==> src/rtl/t05_spi_sched_pkg.sv <==
// ---------------------------------------------------------------------------
// t05_spi_sched_pkg
// Shared definitions for the SPI bit scheduler: the scheduler FSM state
// encoding and the default packed word width.
// ---------------------------------------------------------------------------
package t05_spi_sched_pkg;

    typedef enum logic [1:0] {
        S_IDLE,
        S_HDR,
        S_DAT,
        S_FLUSH
    } sched_state_t;

    localparam int BYTE_W_DEF = 8;

endpackage

==> src/rtl/t05_bit_packer.sv <==
// ---------------------------------------------------------------------------
// t05_bit_packer
// Packs serial bits MSB-first into BYTE_W-bit words and presents them on a
// valid/ready output register. It can also zero-pad and emit a partial word.
//
// Ports:
//   clk, rst    - clock, synchronous active-low reset
//   bit_in      - serial data bit
//   bit_en      - bit_in is offered this cycle (taken unless stall)
//   pad         - emit the partial word zero-padded, once the output is free
//   byte_out    - packed word
//   byte_valid  - byte_out holds an undelivered word
//   byte_ready  - consumer takes byte_out this cycle
//   stall       - the offered bit cannot be taken this cycle
//   bit_cnt     - number of bits currently held in the partial word
// ---------------------------------------------------------------------------
module t05_bit_packer
    import t05_spi_sched_pkg::*;
#(
    parameter int BYTE_W = BYTE_W_DEF
) (
    input  logic                      clk,
    input  logic                      rst,
    input  logic                      bit_in,
    input  logic                      bit_en,
    input  logic                      pad,
    output logic [BYTE_W-1:0]         byte_out,
    output logic                      byte_valid,
    input  logic                      byte_ready,
    output logic                      stall,
    output logic [$clog2(BYTE_W)-1:0] bit_cnt
);

    localparam int CNT_W = $clog2(BYTE_W);
    localparam logic [CNT_W-1:0] LAST_POS = CNT_W'(BYTE_W - 1);

    logic [BYTE_W-1:0] shreg;
    logic              accept;
    logic              byte_full;
    logic              pad_load;
    logic              load;

    // Only the bit that completes a word needs the output register, so only
    // that bit can be held off; a same-cycle drain frees the register in time.
    assign stall     = (bit_cnt == LAST_POS) && byte_valid && !byte_ready;
    assign accept    = bit_en && !stall;
    assign byte_full = accept && (bit_cnt == LAST_POS);
    assign pad_load  = pad && (bit_cnt != '0) && (!byte_valid || byte_ready);
    assign load      = byte_full || pad_load;

    // shreg is cleared whenever its contents move to the output register, so
    // the unused low bits of a partial word are already zero when padding.
    always_ff @(posedge clk) begin
        if (!rst) begin
            shreg      <= '0;
            bit_cnt    <= '0;
            byte_out   <= '0;
            byte_valid <= 1'b0;
        end else begin
            if (byte_full) begin
                byte_out <= {shreg[BYTE_W-1:1], bit_in};
                shreg    <= '0;
                bit_cnt  <= '0;
            end else if (accept) begin
                shreg[LAST_POS - bit_cnt] <= bit_in;
                bit_cnt                   <= bit_cnt + 1'b1;
            end else if (pad_load) begin
                byte_out <= shreg;
                shreg    <= '0;
                bit_cnt  <= '0;
            end

            if (load) begin
                byte_valid <= 1'b1;
            end else if (byte_ready) begin
                byte_valid <= 1'b0;
            end
        end
    end

endmodule

==> src/rtl/t05_spi_bit_scheduler.sv <==
// ---------------------------------------------------------------------------
// t05_spi_bit_scheduler
// Shares one SPI byte-write port between a header bit stream and an encoded
// data bit stream. Whole bursts are granted with fixed priority (header
// first); granted bits are packed MSB-first into bytes, and a flush pads and
// emits any remaining partial byte.
//
// Ports:
//   clk, rst                                   - clock, sync active-low reset
//   hdr_req/hdr_bit_valid/hdr_bit/hdr_last     - header producer
//   hdr_grant                                  - header owns the channel
//   dat_req/dat_bit_valid/dat_bit/dat_last     - data producer
//   dat_grant                                  - data owns the channel
//   stall                                      - granted producer must hold
//   flush, flush_done                          - pad request / completion
//   byte_out, byte_valid, byte_ready           - SPI byte handshake
//   busy                                       - not idle or a byte pending
// ---------------------------------------------------------------------------
module t05_spi_bit_scheduler
    import t05_spi_sched_pkg::*;
#(
    parameter int BYTE_W = BYTE_W_DEF
) (
    input  logic              clk,
    input  logic              rst,
    input  logic              hdr_req,
    input  logic              hdr_bit_valid,
    input  logic              hdr_bit,
    input  logic              hdr_last,
    output logic              hdr_grant,
    input  logic              dat_req,
    input  logic              dat_bit_valid,
    input  logic              dat_bit,
    input  logic              dat_last,
    output logic              dat_grant,
    output logic              stall,
    input  logic              flush,
    output logic              flush_done,
    output logic [BYTE_W-1:0] byte_out,
    output logic              byte_valid,
    input  logic              byte_ready,
    output logic              busy
);

    sched_state_t              state;
    logic                      cur_valid;
    logic                      cur_bit;
    logic                      cur_last;
    logic                      accepted;
    logic [$clog2(BYTE_W)-1:0] bit_cnt;

    // Route the granted stream to the packer; the other stream is ignored.
    always_comb begin
        cur_valid = 1'b0;
        cur_bit   = 1'b0;
        cur_last  = 1'b0;
        case (state)
            S_HDR: begin
                cur_valid = hdr_bit_valid;
                cur_bit   = hdr_bit;
                cur_last  = hdr_last;
            end
            S_DAT: begin
                cur_valid = dat_bit_valid;
                cur_bit   = dat_bit;
                cur_last  = dat_last;
            end
            default: ;
        endcase
    end

    assign accepted  = cur_valid && !stall;
    assign hdr_grant = (state == S_HDR);
    assign dat_grant = (state == S_DAT);
    assign busy      = (state != S_IDLE) || byte_valid;

    // Burst arbitration and flush sequencing. A flush coinciding with a
    // request loses to the request. Flush completes only once the packer is
    // empty and the output register has drained.
    always_ff @(posedge clk) begin
        if (!rst) begin
            state      <= S_IDLE;
            flush_done <= 1'b0;
        end else begin
            flush_done <= 1'b0;
            case (state)
                S_IDLE: begin
                    if (hdr_req) begin
                        state <= S_HDR;
                    end else if (dat_req) begin
                        state <= S_DAT;
                    end else if (flush) begin
                        state <= S_FLUSH;
                    end
                end
                S_HDR, S_DAT: begin
                    if (accepted && cur_last) begin
                        state <= S_IDLE;
                    end
                end
                S_FLUSH: begin
                    if ((bit_cnt == '0) && !byte_valid) begin
                        flush_done <= 1'b1;
                        state      <= S_IDLE;
                    end
                end
                default: state <= S_IDLE;
            endcase
        end
    end

    t05_bit_packer #(
        .BYTE_W (BYTE_W)
    ) u_packer (
        .clk        (clk),
        .rst        (rst),
        .bit_in     (cur_bit),
        .bit_en     (cur_valid),
        .pad        (state == S_FLUSH),
        .byte_out   (byte_out),
        .byte_valid (byte_valid),
        .byte_ready (byte_ready),
        .stall      (stall),
        .bit_cnt    (bit_cnt)
    );

endmodule

==> config.mk <==
export PLATFORM = ihp-sg13g2
export DESIGN_NAME = t05_spi_bit_scheduler
export DESIGN_NICKNAME = d
export VERILOG_FILES = /design/src/rtl/t05_spi_sched_pkg.sv /design/src/rtl/t05_bit_packer.sv /design/src/rtl/t05_spi_bit_scheduler.sv
export SDC_FILE = /design/constraint.sdc
export NUM_CORES = 1
export LEC_CHECK = 0
export BUFFER_PORTS_ARGS = -buffer_cell sg13g2_buf_2
export CORE_UTILIZATION = 30
export DETAILED_ROUTE_END_ITERATION = 7
export HOLD_SLACK_MARGIN = 0.1
export SLEW_MARGIN = 20
export SYNTH_ARGS = -nofsm -noshare
export SYNTH_HDL_FRONTEND = slang
export SYNTH_SLANG_ARGS = --single-unit
==> constraint.sdc <==
create_clock -name clk -period 2.65 [get_ports clk]
set_clock_uncertainty 0.1 [all_clocks]
set_input_delay 0.3975 -clock clk [delete_from_list [all_inputs] [get_ports clk]]
set_output_delay 0.3975 -clock clk [all_outputs]
set_load 0.02 [all_outputs]
; ---- Word level (Yosys, flattened, before mapping)
; Index checks and enable logic that the tools add are counted.
; W data, S select, Z words.
[word_totals]
regBits = 23
in_bits = 12
out_inout_bits = 14
wordCells = 68
[op_classes]
n_bitwise = 1
mux = 22
reduce_logical = 27
magnitude_cmp = 2
add_sub_neg = 2
eq_ne = 8
[op_table]
columns = op, n
row1 = $mux W8, 5
row2 = $mux W2, 5
row3 = $logic_and A1 B1 Y1, 9
row4 = $bwmux W8, 1
row5 = $reduce_bool A2 Y1, 4
row6 = $mux W3, 2
row7 = $pmux W1 S2, 3
row8 = $pmux W2 S3, 1
row9 = $eq A2 B2 Y1 const B, 2
row10 = $lt A3 B4 Y1 const B, 1
row11 = $mux W1, 4
row12 = $ne A2 B2 Y1 const B, 2
row13 = $ne A4 B4 Y1 const B, 1
row14 = $reduce_and A2 Y1, 2
row15 = $reduce_or A2 Y1, 2
row16 = $add A3 B1 Y3 const B, 1
row17 = $demux W1 S3, 1
row18 = $eq A3 B3 Y1 const B, 1
row19 = $ge A3 B1 Y1 const B, 1
row20 = $logic_not A1 Y1, 3
row21 = $logic_not A3 Y1, 1
row22 = $logic_or A1 B1 Y1, 3
row23 = $reduce_and A3 Y1, 1
row24 = $reduce_bool A3 Y1, 1
row25 = 5 further kinds, 5

; ---- Logic depth before layout (Yosys ltp)
; Gate-level depths: netlist (run 1).
[logic_depth]
ltp_word = 8
depth_mapped = 7
ltp_nobuf = 5

; ---- By module
; A second synthesis (run 1) with hierarchy kept.
[hier_totals]
hier_cells = 163
hier_area_um2 = 2485.5
[by_module_without_submodules]
columns = module, n_inst, area_each_um2, cells_each, seq_area_each_um2
row1 = t05_bit_packer, 1, 2055.6, 131, 979.8
row2 = t05_spi_bit_scheduler, 1, 429.9, 32, 147.0

; ---- Worst setup path before layout (run 1)
; No wires, ideal clock.
[synth_timing]
kind = input -> output
startpoint = in byte_ready
endpoint = out stall
setup_slack_ns = 1.395
arrival_time_ns = 0.758
path_stages = 3
path_cell_list = nor2b_2 > nand4_1 > inv_1
[synth_via]
elab_chain_len = 2
[synth_lines]
columns = item, line_no
row1 = "start, declared", t05_spi_bit_scheduler.sv:41  ; input logic byte_ready,
row2 = $logic_not A1 Y1, t05_bit_packer.sv:45  ; assign stall = (bit_cnt == LAST_POS) && byte_valid && !byte_ready;
row3 = $logic_and A1 B1 Y1, t05_bit_packer.sv:45
row4 = "end, declared", t05_spi_bit_scheduler.sv:36  ; output logic stall,
; No other way between the ends.

; ---- Worst setup path in the final report (run 1)
[layout_timing]
startpoint = reg state[0]
endpoint = reg u_packer.byte_out[3]
[layout_via]
elab_chain_len = 6
elab_cells_between_ends = 12
classes_between = eq/ne: 4 / mux: 2 / reduce/logical: 6
[layout_lines]
columns = item, line_no
row1 = "start, declared", t05_spi_bit_scheduler.sv:45  ; sched_state_t state;
row2 = "start signal, assigned", t05_spi_bit_scheduler.sv:82  ; state <= S_IDLE;
row3 = "start signal, assigned", t05_spi_bit_scheduler.sv:89  ; state <= S_HDR;
row4 = "start signal, assigned", t05_spi_bit_scheduler.sv:91  ; state <= S_DAT;
row5 = $eq A2 B2 Y1 / $eq A2 B1 Y1 (equally long branches), t05_spi_bit_scheduler.sv:57  ; case (state)
row6 = $pmux W1 S2, t05_spi_bit_scheduler.sv:57
row7 = $logic_and A1 B1 Y1, t05_bit_packer.sv:46  ; assign accept = bit_en && !stall;
row8 = $logic_and A1 B1 Y1, t05_bit_packer.sv:47  ; assign byte_full = accept && (bit_cnt == LAST_POS);
row9 = $ne A2 B1 Y1 (no line) / $reduce_bool A2 Y1 (equally long branches), -
row10 = $reduce_and A2 Y1 (no line), -
row11 = "end signal, assigned", t05_bit_packer.sv:61  ; byte_out <= {shreg[BYTE_W-1:1], bit_in};
row12 = "end signal, assigned", t05_bit_packer.sv:68  ; byte_out <= shreg;
row13 = "end, declared", t05_bit_packer.sv:27  ; output logic [BYTE_W-1:0] byte_out,
; Parallel ways exist; a longest one is shown, timed or not.
; A chain may end at the register's enable or synchronous reset.

==> results of run 1 <==
layout make-up:
cell class / instances / area (um^2) / share of cell area
Sequential cell: 23 / 1130 / 0.409
Inverter: 7 / 39.9 / 0.0145
Timing Repair Buffer: 30 / 263 / 0.0955
Clock buffer: 5 / 72.6 / 0.0264
Tie cell: 23 / 167 / 0.0606
Multi-Input combinational cell: 97 / 1080 / 0.392
Clock inverter: 1 / 5.44 / 0.00198
synth_stat cells, drive strengths merged:
master,number,share of area
nor2b,6,0.028
a21o,1,0.0054
nand3b,1,0.0054
or3,2,0.011
or2,2,0.0092
nor3,7,0.036
or4,1,0.0062
nand2b,2,0.0077
nand2,15,0.049
buf,6,0.043
nand4,4,0.018
nor4,4,0.018
inv,7,0.017
nand3,1,0.0039
nor2,8,0.025
mux2,15,0.12
tiehi,1,0.0031
dfrbpq,23,0.48
o21ai,5,0.019
and2,9,0.035
a22oi,3,0.014
a21oi,9,0.039
and4,2,0.012
worst max-delay path: stages (launching register included):
cell and delay (ps):
sg13g2_dfrbpq_1 270, sg13g2_nand2_1 80, sg13g2_o21ai_1 310, sg13g2_a21oi_2 310
sg13g2_mux2_1 190, sg13g2_and2_1 80
report_power, final:
part	internal, mW	switching, mW
Sequential	0.499	0.0221
Combinational	0.0916	0.108
Clock	0.0706	0.0710
per-stage QoR:
| stage | util | power [mW] |
|---|---|---|
| floorplan | - | 0.693 |
| global placement | 0.349 | 0.726 |
| detailed placement | 0.349 | 0.726 |
| CTS | 0.359 | 0.871 |
| global route | 0.359 | 0.911 |
| finish | 0.359 | 0.862 |
layer usage:
layer | vias up | global-route usage
Metal5 | - | 0
Metal4 | 0 | 0
Metal3 | 6 | 0.0631
Metal2 | 427 | 0.0901
Metal1 | 565 | -
path summary, 6_finish.rpt:
path	from	end	slack [ps]	cells past startpoint
max reg2reg	state[0]	u_packer.byte_out[3]	1200	5
max	state[0]	u_packer.byte_out[3]	1200	5
min	u_packer.shreg[0]	u_packer.shreg[0]	180	1
min reg2reg	u_packer.shreg[0]	u_packer.shreg[0]	180	1
flip-flops by register name, indices dropped and copies added (netlist names):
name,count
u_packer.shreg,8
state,2
u_packer.bit_cnt,3
u_packer.byte_valid,1
flush_done,1
u_packer.byte_out,8
cells by family after synthesis:
logic type / synth area share
buf+inv: 0.0601
flops: 0.478
simple gates: 0.265
other cells: 0.00308
compound gates: 0.0778
mux: 0.116
==> results by stage, run 1 <==
Outcome:
- The flow ran to the end, and the final reports show no timing, DRC or antenna violations.

Clock tree:
- The post-CTS setup buffer count is 0.
- The clock tree root driver cell is sg13g2_buf_4.
- The source-to-sink clock delay at the later pin of the worst-skew pair is 190 ps.
- TritonCTS built the clock tree.
- The clock passes through at most 2 buffers.
- Gates resized during post-CTS repair numbered 0.
- The number of sinks handled by clock tree synthesis is 23.
- In this run, post-CTS hold repair placed 0 buffers.
- Clock tree synthesis inserted a total of 5 buffers.
- After clock tree synthesis, the clock-pin slew on the worst setup and hold paths is 40 ps.
- CTS built an H-tree with a depth of 2.

Critical path:
- Data on the critical path is required at its endpoint by 2630 ps.
- For the worst setup path, the data arrival time is 1430 ps.
- The critical path endpoint category is a register.
- The critical-path maximum fanout is 8.
- The category of the worst setup path launch point is a register.
- The critical path in this run is classified as register to register.

Cells and area:
- The number of inserted filler cells in the final layout is 505.
- In the layout the commonest cells are sg13g2_buf_2 (25), sg13g2_dfrbpq_1 (23), sg13g2_tiehi (23), sg13g2_mux2_1 (15), sg13g2_nand2_1 (13).
- The post-synthesis to final-layout area growth is 16.9%.
- The finished layout holds 186 standard cells, fillers aside.
- For this run, the post-layout net count is 199.
- Leaving out fill and tap cells, the most frequent cell in the layout is sg13g2_buf_2.
- The total inserted antenna cells is 0.
- The proportion of layout cells with a drive suffix above 1 is 0.231.
- The total non-filler cell area in the finished layout is 2750 um^2.

Route:
- The post-route antenna net violation count is 0.
- After the first detailed-routing iteration, the DRC count stood at 39.
- The vias per cell is 5.37.
- The routed length per instance is 20.4 um.
- The detailed router put a total of 1.94 mm of wire on Metal2.
- The routed length on Metal4 is 18 um.
- After detailed routing, the Metal3 layer carries 1.85 mm of wire.
- The routed via count is 998.
- The detailed-routing iteration count for the pre-antenna-repair pass is 3.
- The highest metal layer carrying signal wires in the routed design is Metal4.
- The post-detailed-routing wire length is 3.80 mm.
- After detailed routing, the number of remaining DRC violations is 0.

STA:
- The total count of max-transition violations in the final report is 0.
- Setup repair after global routing left no endpoint under its margin.
- The max-fanout violation count is 0.
- The summed negative setup slack over all endpoints is 0 ps.
- The final hold slack is 183 ps.
- The clock period minus worst slack is 1450 ps.
- Setup violations remaining at the end of the flow were counted as 0.
- The final count of hold timing violations came to 0.
- The final worst setup slack is 1200 ps.
- For the pin with the worst max-slew slack, the measured transition is 368 ps.
- The relative slew slack is 0.853.
- Dividing the final minimum period by the clock period gives 0.547.
- The peak clock frequency supported by timing is 689 MHz.

Power:
- The power density over the cells is 313 nW/um^2.
- The analysis attributes to cell leakage a power of 317 nW.
- The peak supply drop is 2450 uV.

Place:
- The half-perimeter wire length after placement is 2.95 mm.
- The placed instance area is 2680 um^2.
- At the end of routability-driven placement, the weighted congestion stood at 0.520.
- The total instance count after detailed placement is 180.
- At the placement stage, the worst setup path has a slack of 1030 ps.
- The count of buffers added on input and output ports is 25.

GRT:
- The first global-routing pass estimated 6.34 mm of wire.
- The global router's overall resource usage is 0.0375.
- The pin count of the biggest net entering global routing is 9.
- Global routing finished with a remaining overflow of 0.
- The number of global-route vias before repair is 1082.
- The number of antenna violations at the first check in global routing was 0.

Floorplan:
- The core region is 7680 um^2.
- The die outline width is 124 um.
- The total number of placement rows is 23.
- The vertical die dimension is 124 um.
- The die covers 15300 um^2.
- The I/O pin count is 26.
- Tap insertion was completed with 0 tapcells.
- The initial core utilization is 0.307.

Flow run:
- The max-capacitance violation count is 0.

Synthesis:
- The synthesized instance count is 134.
- Of the synthesized area, sequential elements account for 0.478.
- Counting flops and latches in the post-synthesis netlist gives 23.
- The mean instance size in the synthesized netlist is 17.6 um^2.
- For this run, the number of Yosys warnings is 1.
- The cell area after synthesis is 2360 um^2.
- The synthesized netlist contains 31 unique library cells.

Worst hold path:
- The class of the most critical hold timing path is register to register.
Note: power is estimated with default switching activity, not from simulation.
==> run 2, diff against run 1 <==
==> constraint.sdc (replaced) <==
create_clock -name clk -period 1.5 [get_ports clk]
set_clock_uncertainty 0.1 [all_clocks]
set_input_delay 0.225 -clock clk [delete_from_list [all_inputs] [get_ports clk]]
set_output_delay 0.225 -clock clk [all_outputs]
set_load 0.02 [all_outputs]
==> run 2 against run 1 <==
  * Global-route usage is essentially flat
  * Non-clock buffer count grew 3
  * Final area grew 0.79%
  * First-iteration DRC count grew 2.6%
  * Critical path type unchanged
  * Largest power group unchanged
==> results by stage, run 2 (synthesis results as in run 1) <==
Worst hold path:
- The min-delay analysis places its worst path in the category input port to register.
- The worst-case hold path end point is u_packer.shreg[0].
- The hold path depth came to 2 (+1).
- In this run the most critical hold path is launched from rst.

Clock tree:
- The post-CTS setup buffer count is 0 (unchanged).
- The post-cts resize count came to 0 (unchanged).
- The source-to-sink clock delay at the later pin of the worst-skew pair is 190 ps (about the same).
- The maximum level of the CTS H-tree is 2 (unchanged).
- The clock-pin slew on the worst setup and hold paths is 50 ps (about the same).
- The clock tree root driver cell is sg13g2_buf_4.
- The TritonCTS clock tree is done.
- The number of buffers added to fix hold violations after cts was 0 (unchanged).
- The number of buffers created by CTS is 5 (unchanged).
- The maximum number of buffers from clock root to sink is 2 (unchanged).
- The number of sinks handled by clock tree synthesis is 23 (unchanged).

Cells and area:
- The proportion of layout cells with a drive suffix above 1 is 0.228 (-0.00367).
- The post-synthesis to final-layout area growth is 17.9%.
- The top cell types in the final layout, fill and taps aside, are sg13g2_buf_2 (25), sg13g2_dfrbpq_1 (23), sg13g2_tiehi (23), sg13g2_mux2_1 (15), sg13g2_nand2_1 (13).
- In the final layout, the registers with the most flip-flops are u_packer.byte_out: 8 flops, u_packer.shreg: 8 flops, u_packer.bit_cnt: 3 flops.
- The library cell used most frequently in the layout, excluding fill and tap cells, is sg13g2_buf_2.
- The total inserted antenna cells was 0 (unchanged).
- The number of inserted filler cells in the final layout is 521 (+3.2%).
- The count of nets after finishing is 202 (+1.5%).

Floorplan:
- The die outline width is 124 um (unchanged).
- The vertical die dimension is 124 um (unchanged).
- The I/O pin count is 26 (unchanged).
- The total number of placement rows is 23 (unchanged).
- The area inside the core boundary is 7680 um^2 (unchanged).
- The area of the die is 15300 um^2 (unchanged).
- The tap cell count was 0 (unchanged).
- The initial core utilization is 0.307 (unchanged).

GRT:
- The number of antenna violations at the first check in global routing is 0 (unchanged).
- The number of global-route vias before repair is 1098 (+1.5%).
- The global router's overall resource usage came to 0.0372 (-0.000263).
- The pin count of the biggest net entering global routing is 9 (unchanged).
- The global-route wire length before repair was 6.30 mm (-0.57%).
- The overflow left after global routing is 0 (unchanged).

Route:
- The routed length per instance came to 20.1 um (-1.4%).
- The post-detailed-routing wire length is 3.81 mm (+0.18%).
- The starting DRC count in detailed routing is 40 (+2.6%).
- The vias per cell came to 5.32 (-0.80%).
- The routed via count was 1006 (+0.80%).
- The detailed-routing iteration count for the pre-antenna-repair pass is 3 (unchanged).
- The post-route antenna net violation count is 0 (unchanged).
- The DRC violation count after routing is 0 (unchanged).

Critical path:
- The data arrival time of the worst path is 1330 ps (-100 ps).
- The number of cells traversed by the worst register-to-register path is 6 (+1).
- The worst register-to-register path begins at state[0].
- The worst setup path is launched from a register.
- The kind of critical path is register to register.
- The critical-path maximum fanout came to 8 (unchanged).
- The end of the worst register-to-register path is state[1].
- The critical path endpoint category is a register.
- The start point of the critical path is state[0].
- The register-to-register setup slack is 160 ps (-1040 ps).
- The endpoint required time on the critical path is 1480 ps (-1150 ps).

Place:
- The worst setup timing slack at the placement stage came to 150 ps (-876 ps).
- The count of buffers inserted at the top-level ports was 25 (unchanged).
- The half-perimeter wire length after placement is 3.04 mm (+3.1%).
- The weighted congestion at the end of routability-driven global placement came to 0.524 (+0.83%).

Power:
- The peak supply drop is 3290 uV (+35%).
- The power density over the cells came to 554 nW/um^2 (+77%).
- The static leakage is 313 nW (-1.3%).

STA:
- The peak clock frequency supported by timing was 745 MHz (+8.0%).
- The summed negative setup slack over all endpoints is 0 ps (unchanged).
- The count of endpoints failing setup in the final report is 0 (unchanged).
- The final cycle utilization of the critical path came to 0.895 (+0.348).
- The pin slew with the least headroom to its limit is 263 ps (-105 ps).
- The total count of max-transition violations in the final report was 0 (unchanged).
- The final worst setup slack is 157 ps (-1040 ps).
- Setup repair after global routing left no endpoint under its margin.
- The final count of hold timing violations is 0 (unchanged).
- The relative slew slack is 0.895 (+0.0419).
- The clock period minus worst slack came to 1340 ps (-108 ps).
- The max-fanout violation count is 0 (unchanged).

Flow run:
- The max-capacitance violation count came to 0 (unchanged).

Outcome:
- The flow ran to the end, and the final reports show no timing, DRC or antenna violations.
-- run 2: changes by cell type in the layout (fill, tap and decap cells not counted) --
cell	change
sg13g2_buf_1	+3
-- run 2: worst max-delay path by stage --
stage	endpoint	slack [ps]	depth (start not counted)
after floorplan	u_packer.shreg[5]	280	5
after detailed placement	state[1]	150	7
after CTS	state[1]	150	6
final	state[1]	160	6
after global routing	u_packer.shreg[4]	50	5
after global placement	state[0]	150	7
-- run 2: final cells by class --
cell class | count | area [um^2] | area share
Clock buffer | 5 | 72.6 | 0.0261
Clock inverter | 1 | 5.44 | 0.00196
Inverter | 7 | 39.9 | 0.0144
Multi-Input combinational cell | 97 | 1080 | 0.389
Sequential cell | 23 | 1130 | 0.406
Tie cell | 23 | 167 | 0.0601
Timing Repair Buffer | 33 | 285 | 0.103
-- run 2: report_power, final --
group | switching (mW) | internal [mW]
Combinational | 0.193 | 0.167
Clock | 0.133 | 0.125
Sequential | 0.0370 | 0.881
-- run 2: per-layer routing --
metal,share of wire,wire (um),vias up,global-route usage
Metal5,0,0,-,0
Metal4,0.0021,8,0,0
Metal3,0.49,1860,4,0.0645
Metal2,0.51,1940,426,0.0870
Metal1,-,-,576,-
-- run 2: critical path, stage by stage, from the launching register on --
cell             delay, ps
sg13g2_dfrbpq_1        260
sg13g2_nand2_1          80
sg13g2_o21ai_1         210
sg13g2_buf_1           180
sg13g2_nand2_1         120
sg13g2_a21oi_2         110
sg13g2_mux2_1          170
-- run 2: through the flow --
stage / util / area, um^2 / hold WS [ps] / power (mW) / cells
global placement: 0.351 / 2700 / 175 / 1.29 / 183
detailed placement: 0.351 / 2700 / 178 / 1.29 / 183
global route: 0.362 / 2780 / 133 / 1.61 / 189
floorplan: - / 2510 / 162 / 1.22 / 156
CTS: 0.362 / 2780 / 133 / 1.55 / 189
finish: 0.362 / 2780 / 140 / 1.54 / 189
==> run 3, diff against run 2 <==
==> constraint.sdc (replaced) <==
create_clock -name clk -period 1.3 [get_ports clk]
set_clock_uncertainty 0.1 [all_clocks]
set_input_delay 0.195 -clock clk [delete_from_list [all_inputs] [get_ports clk]]
set_output_delay 0.195 -clock clk [all_outputs]
set_load 0.02 [all_outputs]
==> run 3 against run 2 <==
  * Core utilization rose by 1.4 points
  * Largest power group unchanged
  * Sequential cell count did not move
  * Power rose by 19%
  * Clock power rose by 14%
  * Die area did not move
  * Combinational power rose by 32%
  * Wire length rose by 2.4%
==> results by stage, run 3 (synthesis results as in run 1) <==
Outcome:
- The flow ran to the end, and the final reports show no timing, DRC or antenna violations.

Cells and area:
- The register area is 1130 um^2 (+0.32%).
- The count of nets after finishing is 211 (+4.5%).
- The library cells used most frequently in the layout, excluding fill and tap cells, are sg13g2_buf_2 (26), sg13g2_tiehi (23), sg13g2_dfrbpq_1 (21), sg13g2_mux2_1 (15).
- The number of inserted filler cells in the final layout is 504 (-3.3%).
- The largest registers in the layout are u_packer.byte_out: 8 flops, u_packer.shreg: 8 flops, u_packer.bit_cnt: 3 flops.
- The footprint of the multi-input gates was 1080 um^2 (unchanged).
- The proportion of layout cells with a drive suffix above 1 came to 0.247 (+0.0200).
- The library cell used most frequently in the layout, excluding fill and tap cells, is sg13g2_buf_2.
- The post-synthesis to final-layout area growth is 22.6%.
- The total inserted antenna cells came to 0 (unchanged).

Clock tree:
- The maximum number of buffers from clock root to sink is 2 (unchanged).
- The source-to-sink clock delay at the later pin of the worst-skew pair is 190 ps (about the same).
- The number of sinks handled by clock tree synthesis is 23 (unchanged).
- The maximum level of the CTS H-tree is 2 (unchanged).
- The number of buffers created by CTS is 5 (unchanged).
- The clock-pin slew on the worst setup and hold paths is 40 ps (about the same).
- TritonCTS built the clock tree.
- The number of buffers added to fix hold violations after cts was 0 (unchanged).
- The clock tree root driver cell is sg13g2_buf_4.

Route:
- The routed via count is 1031 (+2.5%).
- The vias per cell came to 5.21 (-2.2%).
- The detailed-routing iteration count for the pre-antenna-repair pass is 4 (+1).
- The routed length on Metal4 is 46 um (+480%).
- The starting DRC count in detailed routing is 52 (+30%).
- The post-route antenna net violation count is 0 (unchanged).
- The routed length per instance was 19.7 um (-2.2%).
- The DRC violation count after routing was 0 (unchanged).
- The post-detailed-routing wire length was 3.90 mm (+2.4%).
- The sum of Metal3 wire segment lengths after detailed routing came to 1.78 mm (-4.2%).
- The routed length on Metal2 is 2.07 mm (+6.8%).

Floorplan:
- The I/O pin count was 26 (unchanged).
- The tap cell count is 0 (unchanged).
- The area inside the core boundary is 7680 um^2 (unchanged).
- The die outline width is 124 um (unchanged).
- The area of the die came to 15300 um^2 (unchanged).
- The initial core utilization is 0.307 (unchanged).
- The total number of placement rows was 23 (unchanged).
- The vertical die dimension came to 124 um (unchanged).

Critical path:
- The category of the worst setup path launch point is a register.
- The register-to-register setup slack is 90 ps (-70 ps).
- The worst setup path is captured at a register.
- The startpoint identified for the worst register-to-register timing path is u_packer.byte_valid.
- The endpoint required time on the critical path is 1280 ps (-200 ps).
- The setup path with the least slack is of type register to register.
- The number of cells traversed by the worst register-to-register path came to 6 (unchanged).
- The data arrival time of the worst path is 1190 ps (-140 ps).
- Tracing the worst setup path back leads to its startpoint at u_packer.byte_valid.
- The end of the worst register-to-register path is u_packer.byte_out[5].
- The critical-path maximum fanout is 8 (unchanged).

STA:
- The relative slew slack is 0.903 (+0.00759).
- The count of endpoints failing setup in the final report was 0 (unchanged).
- The clock period minus worst slack was 1210 ps (-134 ps).
- The pin slew with the least headroom to its limit is 244 ps (-19.0 ps).
- The final worst setup slack is 90.9 ps (-66.2 ps).
- The final count of hold timing violations is 0 (unchanged).
- The total count of max-transition violations in the final report is 0 (unchanged).
- The final hold slack is 106 ps (-34.4 ps).
- The summed negative setup slack over all endpoints is 0 ps (unchanged).
- The max-fanout violation count came to 0 (unchanged).
- The final cycle utilization of the critical path came to 0.930 (+0.0348).
- The peak clock frequency supported by timing is 827 MHz (+11%).
- Setup repair after global routing left no endpoint under its margin.

Worst hold path:
- The hold path depth came to 3 (+1).
- The path class of the tightest hold or removal check is input port to register.
- The worst min-delay path startpoint is rst.
- The worst-case hold path end point is u_packer.byte_out[0].

Place:
- The count of buffers inserted at the top-level ports is 25 (unchanged).
- The half-perimeter wire length after placement was 3.07 mm (+0.92%).
- The weighted congestion at the end of routability-driven global placement is 0.526 (+0.46%).
- The worst setup timing slack at the placement stage is -3.15 ps (-153 ps).

GRT:
- The pin count of the biggest net entering global routing is 9 (unchanged).
- The number of global-route vias before repair is 1087 (-1.0%).
- The number of antenna violations at the first check in global routing is 0 (unchanged).
- The global router's overall resource usage is 0.0382 (+0.000988).
- The overflow left after global routing was 0 (unchanged).
- The global-route wire length before repair is 6.46 mm (+2.5%).

Power:
- The share of power burned in the clock network is 0.161 (-0.007).
- The peak supply drop is 4340 uV (+32%).
- The total net switching power came to 0.433 mW (+19%).
- The static leakage is 310 nW (-0.92%).
- The power share of the combinational group was 0.260 (+0.025).
- The register share of total power is 0.579 (-0.018).
- The post-route total power is 1.84 mW (+19%).
- The cell internal power dissipation is 1.40 mW (+19%).
- The power density over the cells was 636 nW/um^2 (+15%).
- The proportion of total power due to net switching came to 0.236 (-0.000589).

Flow run:
- The max-capacitance violation count is 0 (unchanged).
## run 3: cell count changes in the layout (fill, tap and decap cells not counted)
| cell | delta |
|---|---|
| sg13g2_dfrbpq_2 | +2 |
| sg13g2_dfrbpq_1 | -2 |
| sg13g2_buf_1 | +5 |
| sg13g2_buf_4 | +1 |
| sg13g2_buf_8 | +2 |
| sg13g2_buf_2 | +1 |
## run 3: worst max path at each step
| stage | endpoint | slack [ps] | cells past startpoint |
|---|---|---|---|
| final | u_packer.byte_out[5] | 90 | 6 |
| after global routing | stall | 9 | 4 |
| after global placement | u_packer.shreg[5] | 20 | 5 |
| after CTS | u_packer.byte_out[3] | 30 | 6 |
| after floorplan | u_packer.shreg[5] | 80 | 5 |
| after detailed placement | u_packer.shreg[5] | -3 | 5 |
## run 3: critical path: stages (launching register included)
cell	delay, ps
sg13g2_dfrbpq_1	220
sg13g2_nor2b_2	140
sg13g2_buf_1	90
sg13g2_nor3_2	50
sg13g2_a21oi_2	220
sg13g2_mux2_1	210
sg13g2_and2_1	70
## run 3: cell type report
type	count	area share
tie	23	0.0578
clock inverter	1	0.00189
multi-input combinational	97	0.374
clock buffer	5	0.0251
timing repair buffer	42	0.136
inverter	7	0.0138
sequential	23	0.392
## run 3: through the flow
| stage | instance area, um^2 | instances | utilization |
|---|---|---|---|
| 4_1_cts | 2820 | 192 | 0.368 |
| 3_5_place_dp | 2720 | 184 | 0.355 |
| 5_1_grt | 2890 | 198 | 0.376 |
| 2_1_floorplan | 2510 | 156 | - |
| 3_3_place_gp | 2720 | 184 | 0.355 |
| 6_report | 2890 | 198 | 0.376 |
## run 3: metal layers
metal   up-vias  part of all wire  track usage
Metal1      589                 -            -
Metal5        -                 0            0
Metal2      434              0.53       0.0953
Metal4        0             0.012            0
Metal3        8              0.46       0.0618
## run 3: power by group through the flow
stage,combinational [mW],clock [mW],sequential (mW)
final,0.478,0.295,1.06
after global routing,0.526,0.337,1.07
after CTS,0.452,0.309,1.06
after detailed placement,0.435,0,1.07
after global placement,0.432,0,1.07
after floorplan,0.354,0,1.06
## run 3: repair_timing
action                                  CTS  global route
setup buffers                             2             6
endpoints found under the setup margin    3            14
resized for setup                         0             2
pin swaps                                 1             2
